## src/rtl/sorter_sequencer.sv

```systemverilog
// Operand buffer plus sequential scanner that finds the two largest values and their slots.
// Results are presented with a one-cycle load strobe.
module sorter_sequencer #(
  parameter int N_NUM = 5,
  parameter int W     = 4
) (
  input  logic         clk,
  input  logic         rst_n,
  input  logic [W-1:0] din,
  input  logic         enter,
  input  logic         st,
  input  logic         clear,
  output logic [2:0]   count,
  output logic         full,
  output logic         busy,
  output logic [W-1:0] largest,
  output logic [W-1:0] second,
  output logic [2:0]   idx1,
  output logic [2:0]   idx2,
  output logic         load,
  output logic         done
);

  localparam logic [2:0] NUM  = 3'(N_NUM);
  localparam logic [2:0] LAST = 3'(N_NUM - 1);

  typedef enum logic [1:0] {ENTRY, SCAN, LOAD} state_t;
  state_t state, state_nxt;

  logic [N_NUM-1:0][W-1:0] mem;
  logic [2:0]              scan_i;
  logic [W-1:0]            run_max, run_sec, nxt_max, nxt_sec, v;
  logic [2:0]              run_i1, run_i2, nxt_i1, nxt_i2;
  logic                    sec_vld, nxt_vld;
  logic                    start;

  assign full  = (count == NUM);
  assign busy  = (state != ENTRY);
  assign load  = (state == LOAD);
  // st is judged on the pre-enter count, and wins over a same-cycle enter
  assign start = (state == ENTRY) && !clear && st && full;

  always_ff @(posedge clk or negedge rst_n)
    if (!rst_n) state <= ENTRY;
    else        state <= state_nxt;

  always_comb begin
    state_nxt = state;
    case (state)
      ENTRY: if (start) state_nxt = SCAN;
      SCAN:  if (clear) state_nxt = ENTRY;
             else if (scan_i == LAST) state_nxt = LOAD;
      LOAD:  state_nxt = ENTRY;
      default: state_nxt = ENTRY;
    endcase
  end

  // One compare step; strict > keeps the lowest index on ties
  always_comb begin
    v       = mem[scan_i];
    nxt_max = run_max;
    nxt_i1  = run_i1;
    nxt_sec = run_sec;
    nxt_i2  = run_i2;
    nxt_vld = sec_vld;
    if (v > run_max) begin
      nxt_sec = run_max;
      nxt_i2  = run_i1;
      nxt_max = v;
      nxt_i1  = scan_i;
      nxt_vld = 1'b1;
    end else if (!sec_vld || v > run_sec) begin
      nxt_sec = v;
      nxt_i2  = scan_i;
      nxt_vld = 1'b1;
    end
  end

  always_ff @(posedge clk or negedge rst_n) begin
    if (!rst_n) begin
      mem     <= '0;
      count   <= '0;
      scan_i  <= '0;
      run_max <= '0;
      run_sec <= '0;
      run_i1  <= '0;
      run_i2  <= '0;
      sec_vld <= 1'b0;
      largest <= '0;
      second  <= '0;
      idx1    <= '0;
      idx2    <= '0;
      done    <= 1'b0;
    end else begin
      case (state)
        ENTRY: begin
          if (clear) begin
            count <= '0;
            done  <= 1'b0;
          end else if (start) begin
            run_max <= mem[0];
            run_i1  <= '0;
            run_sec <= '0;
            run_i2  <= '0;
            sec_vld <= 1'b0;
            scan_i  <= 3'd1;
            done    <= 1'b0;
          end else if (enter && !full) begin
            mem[count] <= din;
            count      <= count + 3'd1;
            done       <= 1'b0;
          end
        end
        SCAN: begin
          if (clear) begin
            count <= '0;
            done  <= 1'b0;
          end else begin
            run_max <= nxt_max;
            run_i1  <= nxt_i1;
            run_sec <= nxt_sec;
            run_i2  <= nxt_i2;
            sec_vld <= nxt_vld;
            scan_i  <= scan_i + 3'd1;
            if (scan_i == LAST) begin
              largest <= nxt_max;
              idx1    <= nxt_i1;
              second  <= nxt_sec;
              idx2    <= nxt_i2;
              done    <= 1'b1;
            end
          end
        end
        default: ;
      endcase
    end
  end

endmodule

```

## config.mk

```make
export PLATFORM = ihp-sg13g2
export DESIGN_NAME = sorter_sequencer
export DESIGN_NICKNAME = d
export VERILOG_FILES = /design/src/rtl/sorter_sequencer.sv
export SDC_FILE = /design/constraint.sdc
export NUM_CORES = 1
export LEC_CHECK = 0
export ABC_AREA = 1
export BUFFER_PORTS_ARGS = -buffer_cell sg13g2_buf_2
export CAP_MARGIN = 20
export CORE_MARGIN = 20
export CORE_UTILIZATION = 35
export CTS_CLUSTER_DIAMETER = 200
export DETAILED_ROUTE_END_ITERATION = 7
export PLACE_DENSITY = 0.57
export SETUP_SLACK_MARGIN = 0.5
export SYNTH_ARGS = -nofsm -noshare
export SYNTH_HDL_FRONTEND = slang
export SYNTH_SLANG_ARGS = --single-unit
export TNS_END_PERCENT = 20
```

## constraint.sdc

```tcl
create_clock -name clk -period 1.35 [get_ports clk]
set_input_delay 0.27 -clock clk [delete_from_list [all_inputs] [get_ports clk]]
set_output_delay 0.27 -clock clk [all_outputs]
set_load 0.05 [all_outputs]
```

==> results of run 1 <==
-- sequential cells by signal, indices dropped and copies added, names as in the netlist, 2 cells and up --
name,flops
second,4
run_i2,3
run_i1,3
run_max,4
mem,20
idx1,3
scan_i,3
count,3
state,2
idx2,3
largest,4
run_sec,4
-- final timing paths --
check / endpoint / slack [ps] / depth (start not counted)
hold reg to reg: mem[5] / 290 / 2
setup reg to reg: largest[2] / -190 / 13
hold / removal: count[2] / 170 / 1
max in group asynchronous: mem[4] / 800 / 3
min in group clk: mem[19] / 200 / 3
setup / recovery: largest[2] / -190 / 13
-- cell usage after synthesis --
| cell | n | area (µm²) |
|---|---|---|
| a21oi_1 | 11 | 99.8 |
| a21o_1 | 1 | 12.7 |
| nor2b_2 | 3 | 38.1 |
| nand2b_1 | 3 | 27.2 |
| dfrbpq_1 | 58 | 2840 |
| nand4_1 | 7 | 76.2 |
| nand3_1 | 43 | 390 |
| nand2_2 | 6 | 65.3 |
| inv_1 | 32 | 174 |
| buf_8 | 3 | 70.8 |
| nor2b_1 | 3 | 27.2 |
| nor2_2 | 2 | 21.8 |
| a22oi_1 | 6 | 65.1 |
| nor2_1 | 31 | 225 |
| inv_2 | 5 | 36.3 |
| nand2_1 | 99 | 719 |
| buf_1 | 8 | 58.1 |
| o21ai_1 | 37 | 336 |
| buf_4 | 1 | 14.5 |
| nor4_1 | 2 | 21.8 |
| nor3_1 | 3 | 27.2 |
-- area by class of cell --
class / instances / area [µm²] / area share, %
Multi-Input combinational cell: 257 / 2330 / 32.2
Inverter: 37 / 234 / 3.23
Sequential cell: 58 / 2880 / 39.7
Timing Repair Buffer: 101 / 1310 / 18.0
Clock buffer: 26 / 457 / 6.32
Clock inverter: 6 / 32.7 / 0.451
-- kinds of logic (layout without fill, tap and decap cells) --
logic type	Yosys count	in the layout	synth area share, %
AOI/OAI and AO/OA	55	55	9.60
buffers and inverters	49	170	6.62
DFF	58	58	53.1
and+or+nand+nor	202	202	30.6
-- report_power, final --
group | switching (W) | internal [W]
sequential | 0.000164 | 0.00278
clock | 0.000550 | 0.000980
combinational | 0.000905 | 0.000726
-- stage by stage --
step,total power (W),instance area (µm²),hold WS (ps),setup slack (ps),std cells
2_1_floorplan,0.00378,5400,266,28.1,364
3_3_place_gp,0.00425,6040,280,-139,441
3_5_place_dp,0.00427,6040,284,-197,441
4_1_cts,0.00602,7120,156,-166,480
5_1_grt,0.00642,7240,139,-327,485
6_report,0.00610,7240,169,-192,485
-- what timing repair did --
| item | CTS | global route |
|---|---|---|
| resized for setup | 107 | 18 |
| setup buffers | 7 | 5 |
| pin swaps | 41 | 28 |
| setup endpoints to repair | 79 | 79 |
| cloned | 0 | 0 |
-- layer usage --
layer   GRT usage [%]  vias to the layer above  wire length [µm]
Metal2           14.8                     1224              5940
Metal4              0                        0               129
Metal5              0                        -                 0
Metal1              -                     1471                 -
Metal3           9.91                       22              4950
-- critical path, cell delays in order, from the launching register on --
cell and delay, ps:
dfrbpq_2 210, nor2_2 120, inv_2 60, nor2_2 80, buf_1 90, nand2_2 40, nor2b_2 110, a22oi_1 110
nand2_1 90, nand2_2 40, nand2_2 100, buf_2 110, o21ai_1 140, a21oi_1 100
==> impl_results.rst, run 1 <==
.. list-table::
   :header-rows: 1

   * - Metric
     - Value
   * - Outcome
     - finished with violations
   * - Violations in the final reports
     - max-fanout violations, negative setup slack
   * - Clk buf depth
     - 2
   * - Vias/cell
     - 5.60
   * - Proportion of synthesized chip area in sequential cells
     - 53.1%
   * - Clock root buffer master
     - buf_4
   * - Starting density of the core
     - 37.0%
   * - Time the worst path needs with I/O delays and setup
     - 1540 ps
   * - Number of max-fanout violations in the final report
     - 1
   * - Startpoint of the worst register-to-register path
     - scan_i[1]
   * - CP Launch Type
     - flip-flop
   * - Via count of the first global-routing pass
     - 2,953
   * - Max rail drop VDD
     - 14.8 mV
   * - Antenna Nets Post-Route
     - 0
   * - Antenna cell count
     - 0
   * - Post-synthesis cell type count
     - 21
   * - Type of the tightest min-delay check
     - in2async
   * - Commonest cells after routing, fill and taps aside
     - nand2_1, buf_1, buf_8
   * - WS Path Type
     - reg2reg
   * - Slew Viols, Final
     - 0
   * - Leakage power summed over all cells
     - 495 nW
   * - Wire length of the first global-routing pass
     - 18.0 mm
   * - Pin count of the biggest net entering global routing
     - 17
   * - Vias after detailed routing
     - 2,717
   * - Total Wirelength
     - 11.0 mm
   * - Die area
     - 0.0268 mm²
   * - Clock input transition at the sequential cells of the worst setup and hold paths
     - 30 ps
   * - Mean cell area of the mapped netlist
     - 14.7 µm²
   * - Cells after Synth
     - 364
   * - TritonCTS clock tree
     - built
   * - Fraction of final layout cells with drive strength greater than 1
     - 32.2%
   * - Die height
     - 164 µm
   * - Total overflow reported by the global router
     - 0
   * - Sort of element at the end of the critical path
     - flip-flop
   * - CP Data Required Time
     - 1560 ps
   * - Number of clock buffers inserted by TritonCTS
     - 17
   * - Max Cap Violations
     - 0
   * - Core region area
     - 0.0145 mm²
   * - Clock insertion delay at the later pin of the skew report
     - 330 ps
   * - F_max
     - 0.648 GHz
   * - Number of top-level pins
     - 30
   * - Clk sinks
     - 58
   * - Max-slew headroom at the worst pin
     - 91.2%
   * - Utilization after layout
     - 50.1%
   * - Seq cells post-synth
     - 58
   * - Final critical-path setup slack
     - -192 ps
   * - Count of final hold-check violations
     - 0
   * - DP Wirelength
     - 8.22 mm
   * - Weighted congestion at the end of routability-driven global placement
     - 0.495
   * - Iter 0 DRT Violations
     - 111
   * - Summed instance area of the synthesized netlist
     - 0.00535 mm²
   * - Worst clock skew
     - 4.45 ps
   * - Start point of the critical path
     - scan_i[1]
   * - Final Net Count
     - 481
   * - Worst-Margin Slew
     - 221 ps
   * - Number of synthesis warnings
     - 1
   * - Post-Synthesis Net Count
     - 373
   * - Layout overhead on the synthesized area
     - 35.4%
   * - Pwr per Cell Area
     - 843 mW/mm²
   * - Number of detailed-route iterations in the first pass
     - 4
   * - Unrepaired setup endpoints after global routing
     - yes
   * - Antenna violations before repair
     - 0
   * - Overall fraction of global-route tracks in use
     - 6.04%
   * - DRC Markers
     - 0
   * - Fillers
     - 879
   * - Final worst path period share
     - 114%
   * - Routed wire length per instance
     - 22.7 µm
   * - Number of input and output port buffers inserted
     - 29
   * - Number of rows in the core area
     - 31
   * - Well tap count
     - 0
   * - Largest fanout on the critical path
     - 5
   * - Depth of the CTS H-tree
     - 4
   * - Horizontal die dimension
     - 164 µm
   * - Worst path arrival time
     - 1750 ps
   * - Total Negative Setup Slacks
     - -3840 ps
   * - Setup-violating endpoint count in the final report
     - 27
   * - CTS hold repair buffers
     - 0
   * - Commonest non-fill, non-tap cell in the layout
     - nand2_1
No activity file was read; power rests on OpenSTA's default activity.
==> inputs of run 2 (changes only) <==
--- a/config.mk
+++ b/config.mk
@@ -9,12 +9,11 @@
 export BUFFER_PORTS_ARGS = -buffer_cell sg13g2_buf_2
 export CAP_MARGIN = 20
 export CORE_MARGIN = 20
-export CORE_UTILIZATION = 35
+export CORE_UTILIZATION = 40
 export CTS_CLUSTER_DIAMETER = 200
 export DETAILED_ROUTE_END_ITERATION = 7
-export PLACE_DENSITY = 0.57
+export PLACE_DENSITY = 0.63
 export SETUP_SLACK_MARGIN = 0.5
 export SYNTH_ARGS = -nofsm -noshare
 export SYNTH_HDL_FRONTEND = slang
 export SYNTH_SLANG_ARGS = --single-unit
-export TNS_END_PERCENT = 20
==> constraint.sdc (replaced) <==
create_clock -name clk -period 1.35 [get_ports clk]
set_input_delay 0.0675 -clock clk [delete_from_list [all_inputs] [get_ports clk]]
set_output_delay 0.0675 -clock clk [all_outputs]
set_load 0.05 [all_outputs]
==> impl_results.rst, run 2 (same netlist as run 1, synthesis figures left out) <==
.. list-table::
   :header-rows: 1

   * - Metric
     - Value
   * - Outcome
     - finished with violations
   * - Violations in the final reports
     - max-fanout violations, negative setup slack
   * - Final critical-path setup slack
     - -164 ps
   * - Commonest non-fill, non-tap cell in the layout
     - buf_1
   * - Weighted congestion at the end of routability-driven global placement
     - 0.498
   * - Via count of the first global-routing pass
     - 3,062
   * - Finished Layout Cells
     - 522
   * - Iter 0 DRT Violations
     - 164
   * - WS Path Type
     - reg2reg
   * - Slew Viols, Final
     - 0
   * - Startpoint of the worst register-to-register path
     - scan_i[1]
   * - Worst reg2reg path depth
     - 15
   * - Start point of the critical path
     - scan_i[1]
   * - Register bank with the most flops
     - mem
   * - Fillers
     - 686
   * - CP Launch Type
     - flip-flop
   * - Horizontal die dimension
     - 156 µm
   * - Endpoint of the worst register-to-register path
     - run_max[0]
   * - Worst clock skew
     - 6.26 ps
   * - Setup crit end
     - run_max[0]
   * - Layout overhead on the synthesized area
     - 40.7%
   * - Number of max-fanout violations in the final report
     - 1
   * - Tot Pwr
     - 0.00609 W
   * - Vias/cell
     - 5.79
   * - Clock insertion delay at the later pin of the skew report
     - 340 ps
   * - Setup-violating endpoint count in the final report
     - 27
   * - Leakage power summed over all cells
     - 375 nW
   * - Fraction of final layout cells with drive strength greater than 1
     - 34.5%
   * - Well tap count
     - 0
   * - Overall fraction of global-route tracks in use
     - 6.90%
   * - Total instance count after detailed placement
     - 436
   * - Max rail drop VDD
     - 13.8 mV
   * - Worst path arrival time
     - 1720 ps
   * - Largest register FFs
     - 20
   * - Total overflow reported by the global router
     - 0
   * - Antenna Nets Post-Route
     - 0
   * - Clk sinks
     - 58
   * - Commonest cells after routing, fill and taps aside
     - buf_1, nand2_1, dfrbpq_1
   * - Reg-to-reg slack, setup
     - -160 ps
   * - Clock root buffer master
     - buf_4
   * - Clock input transition at the sequential cells of the worst setup and hold paths
     - 30 ps
   * - Wire length of the first global-routing pass
     - 18.7 mm
   * - Vias after detailed routing
     - 3,022
   * - Pin count of the biggest net entering global routing
     - 17
   * - Pwr per Cell Area
     - 809 mW/mm²
   * - Starting density of the core
     - 42.3%
   * - Number of detailed-route iterations in the first pass
     - 4
   * - Total Negative Setup Slacks
     - -3460 ps
   * - F_max
     - 0.660 GHz
   * - CP Data Required Time
     - 1560 ps
   * - Routed wire length per instance
     - 22.9 µm
   * - DRC Markers
     - 0
   * - Antenna violations before repair
     - 0
   * - Final worst path period share
     - 112%
   * - Worst-Margin Slew
     - 244 ps
   * - Time the worst path needs with I/O delays and setup
     - 1510 ps
   * - Max Cap Violations
     - 0
   * - Total Wirelength
     - 12.0 mm
   * - Type of the tightest min-delay check
     - in2reg
   * - Count of final hold-check violations
     - 0
   * - Number of rows in the core area
     - 29
   * - Final Net Count
     - 519
   * - Number of clock buffers inserted by TritonCTS
     - 17
   * - TritonCTS clock tree
     - built
   * - Sort of element at the end of the critical path
     - flip-flop
   * - Clk buf depth
     - 2
   * - Antenna cell count
     - 0
   * - Die height
     - 156 µm
   * - Number of input and output port buffers inserted
     - 29
   * - Die area
     - 0.0242 mm²
   * - Core region area
     - 0.0126 mm²
   * - Number of top-level pins
     - 30
   * - Largest fanout on the critical path
     - 7
   * - DP Wirelength
     - 8.13 mm
   * - Unrepaired setup endpoints after global routing
     - yes
   * - Depth of the CTS H-tree
     - 4
   * - Max-slew headroom at the worst pin
     - 90.3%
==> run 2: cell count changes in the layout (fill, tap and decap cells not counted), sizes merged <==
cell         previous run  this run
dlygate4sd3             0         3
buf                   127       161
==> run 2: worst max-delay path, cell delays in order, from the launching register on <==
cell,delay (ps)
dfrbpq_2,200
nor2_2,110
inv_2,50
nor2_2,130
nand2_2,70
nor2b_2,100
buf_1,70
a22oi_1,70
nand2_1,80
nand2_2,50
nand2_2,70
buf_2,90
buf_8,80
nand2_2,30
nand3_1,120
nand2_1,60
==> run 2: layout make-up <==
class                           instances  area, µm²  share of cell area [%]
Clock buffer                           25        450                    5.98
Clock inverter                          6       32.7                   0.434
Inverter                               37        252                    3.35
Multi-Input combinational cell        257       2400                    31.8
Sequential cell                        58       2850                    37.9
Timing Repair Buffer                  139       1540                    20.5
==> run 2: layer usage <==
layer / vias up / track usage [%] / routed length [µm]
Metal1: 1544 / - / -
Metal2: 1398 / 17.1 / 6350
Metal3: 76 / 11.1 / 5260
Metal4: 4 / 0.0953 / 346
Metal5: - / 0 / 18
==> run 2: power by group <==
group,total [W],internal (W),switching (W)
clock network,0.00151,0.000971,0.000535
logic,0.00164,0.000719,0.000925
registers,0.00294,0.00277,0.000169
total,0.00609,0.00446,0.00163
==> run 2: worst min path at each step <==
stage,start,end,cells past startpoint
after CTS,st,state[0],4
after floorplan,rst_n,done,0
final,din[0],mem[12],3
after detailed placement,run_i1[1],run_i1[1],2
after global routing,din[0],mem[12],3
after global placement,second[1],second[1],2
==> run 2: per-stage QoR <==
stage | cell area [µm²] | worst slack (ps) | hold slack, ps | util, %
final | 7520 | -164 | 22.1 | 59.6
after global routing | 7520 | -283 | 23.8 | 59.6
after CTS | 7260 | -157 | 16.8 | 57.5
after detailed placement | 6070 | -149 | 281 | 48.0
after global placement | 6070 | -64.7 | 281 | 48.0
after floorplan | 5530 | 29.6 | 165 | -
==> run 2: timing repair <==
item	4_1_cts	5_1_grt
hold buffers	3	0
endpoints found under the setup margin	61	64
hold endpoints to repair	11	0
gates resized for setup	67	33
setup buffers	37	15
pin swaps	26	28
==> inputs of run 3 (changes only) <==
--- a/config.mk
+++ b/config.mk
@@ -13,6 +13,7 @@
 export CTS_CLUSTER_DIAMETER = 200
 export DETAILED_ROUTE_END_ITERATION = 7
 export PLACE_DENSITY = 0.63
+export RECOVER_POWER = 25
 export SETUP_SLACK_MARGIN = 0.5
 export SYNTH_ARGS = -nofsm -noshare
 export SYNTH_HDL_FRONTEND = slang
==> impl_results.rst, run 3 (same netlist as run 1, synthesis figures left out) <==
.. list-table::
   :header-rows: 1

   * - Metric
     - Value
   * - Core region area
     - 0.0126 mm²
   * - Wire length of the first global-routing pass
     - 18.7 mm
   * - Count of final hold-check violations
     - 0
   * - Cell area after placement
     - 0.00607 mm²
   * - Top Metal Used
     - Metal5
   * - CP Cell Sequence
     - nor2_2 > inv_2 > nor2_2 > nand2_2 > nor2b_2 > buf_1 > a22oi_1 > nand2_1 > nand2_2 > nand2_2 > buf_2 > buf_8 > nand2_2 > nand3_1 > nand2_1
   * - Number of top-level pins
     - 30
   * - Die area
     - 0.0242 mm²
   * - Vias/cell
     - 5.77
   * - Final worst path period share
     - 112%
   * - Antenna Nets Post-Route
     - 0
   * - Count of cells along the worst hold path
     - 3
   * - Horizontal die dimension
     - 156 µm
   * - DP Wirelength
     - 8.13 mm
   * - Largest register FFs
     - 20
   * - Max-slew headroom at the worst pin
     - 90.0%
   * - Clock input transition at the sequential cells of the worst setup and hold paths
     - 30 ps
   * - Antenna cell count
     - 0
   * - Commonest cells after routing, fill and taps aside
     - buf_1, nand2_1, dfrbpq_1
   * - Worst clock skew
     - 6.60 ps
   * - Endpoint of the worst register-to-register path
     - run_max[0]
   * - Wire length on Metal3
     - 5.25 mm
   * - Iter 0 DRT Violations
     - 178
   * - Sort of element at the end of the critical path
     - flip-flop
   * - Total Wirelength
     - 12.0 mm
   * - Cell with the largest stage delay on the worst path
     - dfrbpq_2
   * - Starting density of the core
     - 42.3%
   * - Time the worst path needs with I/O delays and setup
     - 1520 ps
   * - Reg-to-reg slack, setup
     - -170 ps
   * - Clk sinks
     - 58
   * - Fraction of final layout cells with drive strength greater than 1
     - 33.9%
   * - Leakage power summed over all cells
     - 374 nW
   * - Total overflow reported by the global router
     - 0
   * - Final Net Count
     - 519
   * - Worst reg2reg path depth
     - 15
   * - CP Data Required Time
     - 1560 ps
   * - Routed length on Metal4
     - 302 µm
   * - Cell seen most often among critical-path stages
     - nand2_2
   * - Endpoint of the worst hold-timing path
     - mem[12]
   * - Hold path startpoint
     - din[0]
   * - Unrepaired setup endpoints after global routing
     - yes
   * - Number of clock buffers inserted by TritonCTS
     - 17
   * - Register bank with the most flops
     - mem
   * - Type of the tightest min-delay check
     - in2reg
   * - Max rail drop VDD
     - 13.8 mV
   * - Number of rows in the core area
     - 29
   * - Overall fraction of global-route tracks in use
     - 6.90%
   * - TritonCTS clock tree
     - built
   * - Commonest non-fill, non-tap cell in the layout
     - buf_1
   * - Setup-violating endpoint count in the final report
     - 27
   * - Die height
     - 156 µm
   * - Startpoint of the worst register-to-register path
     - scan_i[1]
   * - Weighted congestion at the end of routability-driven global placement
     - 0.498
   * - Max incr delay on CP
     - 200 ps
   * - Clk buf depth
     - 2
   * - Number of detailed-route iterations in the first pass
     - 5
   * - Metal2 wire length
     - 6.41 mm
   * - Clock insertion delay at the later pin of the skew report
     - 340 ps
   * - Violations in the final reports
     - max-fanout violations, negative setup slack
   * - Routed wire length per instance
     - 22.9 µm
   * - Antenna violations before repair
     - 0
   * - CP Launch Type
     - flip-flop
   * - Pwr per Cell Area
     - 810 mW/mm²
   * - Pin count of the biggest net entering global routing
     - 17
   * - Outcome
     - finished with violations
   * - Worst path arrival time
     - 1730 ps
   * - Layout overhead on the synthesized area
     - 40.6%
   * - DRC Markers
     - 0
   * - WS Path Type
     - reg2reg
   * - Number of input and output port buffers inserted
     - 29
   * - Final critical-path setup slack
     - -168 ps
   * - Clock root buffer master
     - buf_4
   * - Depth of the CTS H-tree
     - 4
   * - Worst-Margin Slew
     - 250 ps
   * - Number of max-fanout violations in the final report
     - 1
   * - Via count of the first global-routing pass
     - 3,062
   * - Worst-case hold slack
     - 20.8 ps
   * - F_max
     - 0.659 GHz
   * - Vias after detailed routing
     - 3,011
   * - Max Cap Violations
     - 0
   * - Well tap count
     - 0
   * - Tot Pwr
     - 0.00609 W
   * - Largest fanout on the critical path
     - 7
   * - Slew Viols, Final
     - 0
   * - Final Instance Area
     - 0.00752 mm²
-- run 3: repair_timing --
action	CTS	global route
hold buffers	3	0
endpoints found under the hold margin	11	0
endpoints found under the setup margin	61	64
gates resized for setup	67	33
setup buffers	37	15
pin swaps	26	28
-- run 3: how the worst max path moves through the flow --
| stage | endpoint | from |
|---|---|---|
| floorplan | largest[2] | scan_i[1] |
| CTS | largest[2] | scan_i[0] |
| finish | run_max[0] | scan_i[1] |
| global route | run_sec[3] | scan_i[1] |
| detailed placement | largest[2] | scan_i[0] |
| global placement | idx1[0] | scan_i[1] |
-- run 3: area by class of cell --
| class | count | area, µm² |
|---|---|---|
| fillers | 688 | 5110 |
| flip-flops and latches | 58 | 2850 |
| multi-input cells | 257 | 2400 |
| repair buffers | 139 | 1530 |
| clock buffers | 25 | 450 |
| inverters | 37 | 252 |
| clock inverters | 6 | 32.7 |
-- run 3: per-stage QoR --
stage	utilization (%)	worst slack [ps]	setup TNS [ps]	instances
2_1_floorplan	-	29.6	0	364
3_3_place_gp	48.0	-64.7	-486	436
3_5_place_dp	48.0	-149	-2450	436
4_1_cts	57.5	-157	-2800	507
5_1_grt	59.5	-283	-6400	522
6_report	59.5	-168	-3520	522
-- run 3: report_power, final --
| part | switching [W] | internal, W |
|---|---|---|
| combinational | 0.000927 | 0.000718 |
| sequential | 0.000168 | 0.00277 |
| clock | 0.000538 | 0.000972 |
-- run 3: routing by layer --
| metal | vias up | track usage, % |
|---|---|---|
| Metal1 | 1544 | - |
| Metal3 | 72 | 11.1 |
| Metal4 | 2 | 0.0953 |
| Metal5 | - | 0 |
| Metal2 | 1393 | 17.1 |
-- run 3: worst max-delay path, delay by kind of cell, from the launching register on --
family	cells	cell delay, ps
flops	1	200
compound gates	1	70
simple gates	10	820
buf+inv	4	290
